==> src/rtl/register_file_pkg.sv <==
// Shared constants for the 32-entry MIPS register file.
// Defines the address width, register count and the hardwired zero index.
package register_file_pkg;

  localparam int DEFAULT_DATA_WIDTH = 32;
  localparam int REG_ADDR_WIDTH     = 5;
  localparam int NUM_REGS           = 32;

  localparam logic [REG_ADDR_WIDTH-1:0] ZERO_REG = 5'd0;

endpackage

==> src/rtl/register_file_read_port.sv <==
// One combinational read mux of the register file.
// Ports: addr_i selects an entry of regs_i; rdata_o is 0 for address 0.
module register_file_read_port
  import register_file_pkg::*;
#(
  parameter int DATA_WIDTH = DEFAULT_DATA_WIDTH
) (
  input  logic [REG_ADDR_WIDTH-1:0]            addr_i,
  input  logic [NUM_REGS-1:0][DATA_WIDTH-1:0]  regs_i,
  output logic [DATA_WIDTH-1:0]                rdata_o
);

  always_comb begin
    rdata_o = '0;
    if (addr_i != ZERO_REG) begin
      rdata_o = regs_i[addr_i];
    end
  end

endmodule

==> src/rtl/register_file.sv <==
// MIPS-style 32x DATA_WIDTH register file: two async reads, one sync write.
// Ports: clk, rst (async high), we/rd/data write, rs->a and rt->b reads.
module register_file
  import register_file_pkg::*;
#(
  parameter int DATA_WIDTH = DEFAULT_DATA_WIDTH
) (
  input  logic                      clk,
  input  logic                      rst,
  input  logic                      we,
  input  logic [REG_ADDR_WIDTH-1:0] rs,
  input  logic [REG_ADDR_WIDTH-1:0] rt,
  input  logic [REG_ADDR_WIDTH-1:0] rd,
  input  logic [DATA_WIDTH-1:0]     data,
  output logic [DATA_WIDTH-1:0]     a,
  output logic [DATA_WIDTH-1:0]     b
);

  logic [NUM_REGS-1:0][DATA_WIDTH-1:0] regs_q;
  logic [NUM_REGS-1:0][DATA_WIDTH-1:0] regs_d;

  // Entry 0 is pinned to zero in the next state so it can never hold data.
  always_comb begin
    regs_d = regs_q;
    if (we && (rd != ZERO_REG)) begin
      regs_d[rd] = data;
    end
    regs_d[ZERO_REG] = '0;
  end

  always_ff @(posedge clk or posedge rst) begin
    if (rst) begin
      regs_q <= '0;
    end else begin
      regs_q <= regs_d;
    end
  end

  register_file_read_port #(
    .DATA_WIDTH (DATA_WIDTH)
  ) u_port_a (
    .addr_i  (rs),
    .regs_i  (regs_q),
    .rdata_o (a)
  );

  register_file_read_port #(
    .DATA_WIDTH (DATA_WIDTH)
  ) u_port_b (
    .addr_i  (rt),
    .regs_i  (regs_q),
    .rdata_o (b)
  );

endmodule

==> config.mk <==
export PLATFORM = ihp-sg13g2
export DESIGN_NAME = register_file
export DESIGN_NICKNAME = d
export VERILOG_FILES = /design/src/rtl/register_file_pkg.sv /design/src/rtl/register_file_read_port.sv /design/src/rtl/register_file.sv
export SDC_FILE = /design/constraint.sdc
export NUM_CORES = 2
export LEC_CHECK = 0
export BUFFER_PORTS_ARGS = -buffer_cell sg13g2_buf_2
export CORE_ASPECT_RATIO = 1.1
export CORE_MARGIN = 20
export CORE_UTILIZATION = 43
export CTS_BUF_LIST = sg13g2_buf_4 sg13g2_buf_8
export DETAILED_ROUTE_END_ITERATION = 8
export GPL_ROUTABILITY_DRIVEN = 1
export PLACE_DENSITY = 0.59
export REMOVE_ABC_BUFFERS = 1
export SYNTH_ARGS = -nofsm -noshare
export SYNTH_HDL_FRONTEND = slang
export SYNTH_SLANG_ARGS = --single-unit
==> constraint.sdc <==
create_clock -name clk -period 56.4 [get_ports clk]
set_input_delay 2.82 -clock clk [delete_from_list [all_inputs] [get_ports clk]]
set_output_delay 2.82 -clock clk [all_outputs]
set_load 0.05 [all_outputs]
==> flow_metrics.tcl <==
set metrics [dict create \
    syn_avg_cell_area_um2 25.8 \
    cts_root_buf "buf_8" \
    end_kind "primary output" \
    hold_class "reg2reg" \
    die_h_um 551 \
    area_growth_pct 1.47 \
    yosysTopAreaCell "dfrbpq_1" \
    multi_input_area_um2 44400 \
    status "finished, violations left" \
    synthTopCellsByArea "dfrbpq_1, mux2_1, mux4_1, buf_8, a22oi_1" \
    grt_pass1_wl_mm 350 \
    drv_fanout 1 \
    worst_r2r_startpoint "regs_q[537]" \
    cts_max_level 5 \
    r2r_slack_ns 55.93 \
    routed_wl_mm 251 \
    largest_reg_flops 992 \
    drt_iter0_drc 2135 \
    setup_viol 0 \
    r2r-end "regs_q[537]" \
    cts_resized 0 \
    first_global_vias 38000 \
    tightest_slew_ns 1.16 \
    insertion_delay_ns 0.47 \
    core_area_um2 235000 \
    regMostFlops "regs_q" \
    p_leak_nw 8910 \
    slew_viol_final 0 \
    setup_ws_ns 47.51 \
    ys.flop_type "dfrbpq_1" \
    seq_area_um2 48600 \
    antenna_cells 0 \
    synth_top_area_share_pct 47.7 \
    final.min_clock_period_ns 8.89 \
    final_nets 4507 \
    power_density_nw_per_um2 18.5 \
    ys_ff_latch 992 \
    hold_viol_final 0 \
    rsz0062_at_grt "no" \
    dp_worst_setup_slack_ns 47.49 \
    post-cts-setup-buffers 0 \
    grt_use_total_pct 11.4 \
    dieArea_um2 278000 \
    synth_cell_type_count 35 \
    arrival_ns 6.07 \
    route.layer.metal2.wl_mm 122 \
    grt_max_degree 17 \
    cts_buffers 174 \
    cp-start-kind "input port" \
    wl_metal3_mm 121 \
    dpl_cell_area_um2 99200 \
    fillers 13100 \
    num_vias 35900 \
    dp_hpwl_mm 184 \
    cp.required_ns 53.58 \
    fin_worst_skew_ns 0 \
    fin_tns_setup_ns 0 \
    drc 0 \
    grt-ovfl-total 0 \
    antenna_found_initial 1 \
    vias_per_cell 8.04 \
    path_clk_slew_ns 0.03 \
    min_from "regs_q[688]" \
    ioPinCount 114 \
    crit_fanout 8 \
    maxCapViolCount 0 \
    cts.sinks 992 \
    min_path_cells 1 \
    nWellTaps 0 \
    rows 134 \
    wl_metal4_mm 7.04 \
    peakVddDrop_uv 327 \
    start_util_pct 43.4 \
    post-route-period-util_pct 15.8 \
    holdPathEnd "regs_q[688]" \
    postSynthCellCount 3954 \
    violations "max-fanout violations" \
    reg2reg_depth 1 \
    die_w_um 504 \
    drt_first_pass_iters 5 \
    cts_tree "built" \
    slew_headroom_pct 53.7 \
    place_congestion 0.486 \
    largestRegisters "regs_q: 992 flops" \
    portBuffers 113 \
    ys_seq_area_share_pct 47.7 \
    wl_per_cell_um 56.1 \
    cts_hold_buf 0 \
    yosysWarnings 1 \
    drt.antenna.violating_nets 0 \
    syn_area_um2 102000 \
    postLayoutCellArea_um2 103000 \
    cts_max_path_buffers 4 \
    fmax_mhz 112 \
    path_class "in2out" \
    layout-drive-gt1-share_pct 7.78 \
]
metal layers:
metal	vias to the layer above	global-route usage [%]	part of all wire, %
Metal3	832	19.7	48
Metal4	25	0.257	2.8
Metal5	-	0.0157	0.11
Metal1	17000	-	-
Metal2	18000	26.2	49
critical path: stages:
cell and delay, ns:
buf_2 0.12, buf_1 0.22, buf_1 0.29, buf_1 0.22, buf_1 0.26, buf_1 0.34, buf_1 0.35, buf_1 0.37
mux4_1 0.25, nor2b_1 0.05, nor3_2 0.08, nor2_1 0.05, a221oi_1 0.38, buf_2 0.25
synth_stat cells, types with 29 or more instances:
master,instances
mux2_1,1173
dfrbpq_1,992
mux4_1,373
buf_8,219
o21ai_1,160
a22oi_1,143
buf_1,133
nand2b_1,129
nand2_1,101
buf_4,73
a221oi_1,62
nor2_1,62
nor2b_1,41
a21oi_1,38
buf_2,38
nand3_1,32
buf_16,29
per-stage QoR:
step | cells | hold WS (ns) | total power, mW | util, %
floorplan | 3462 | 0.307 | 1.45 | -
global route | 4462 | 0.337 | 1.96 | 44.0
CTS | 4462 | 0.331 | 1.90 | 44.0
global placement | 4281 | 0.317 | 1.48 | 42.2
detailed placement | 4281 | 0.320 | 1.48 | 42.2
finish | 4462 | 0.328 | 1.91 | 44.0
worst max-delay path by stage:
stage | slack (ns) | end | cells after the start | startpoint
6_report | 47.51 | a[10] | 14 | rs[0]
5_1_grt | 47.27 | b[14] | 15 | rt[0]
4_1_cts | 47.48 | b[14] | 15 | rt[0]
3_5_place_dp | 47.49 | a[9] | 13 | rs[0]
3_3_place_gp | 47.52 | b[14] | 15 | rt[0]
2_1_floorplan | 36.76 | regs_q[1000] | 1 | rst
cells in the final DEF (no fill, tap or decap):
master	count
mux2_1	1173
dfrbpq_1	992
buf_1	706
mux4_1	373
buf_8	177
o21ai_1	160
a22oi_1	143
nand2b_1	129
buf_2	113
nand2_1	101
nor2_1	62
a221oi_1	62
nor2b_1	41
a21oi_1	38
nand3_1	32
nor2_2	26
nor3_1	23
nand4_1	18
inv_1	13
or2_1	12
a21o_1	12
and2_1	10
nor4_1	9
nor2b_2	8
nor4_2	8
nand2_2	5
nand2b_2	4
nand3b_1	4
inv_4	3
inv_2	2
or4_1	1
or3_1	1
nor3_2	1
power breakdown:
| group | switching [mW] | internal (mW) |
|---|---|---|
| clock network | 0.194 | 0.232 |
| registers | 0.0732 | 1.13 |
| logic | 0.114 | 0.162 |
| total | 0.381 | 1.52 |
cells by family after synthesis:
family | synth area share, %
mux | 34.8
flops | 47.7
buf+inv | 8.77
simple gates | 4.40
compound gates | 4.32
cell type report:
cell class / instances / area share, %
clock buffers: 177 / 4.04
multi-input cells: 2456 / 42.9
repair buffers: 819 / 5.95
flip-flops and latches: 992 / 47.0
inverters: 14 / 0.0860
clock inverters: 4 / 0.0281
(Power assumes the default switching activity.)
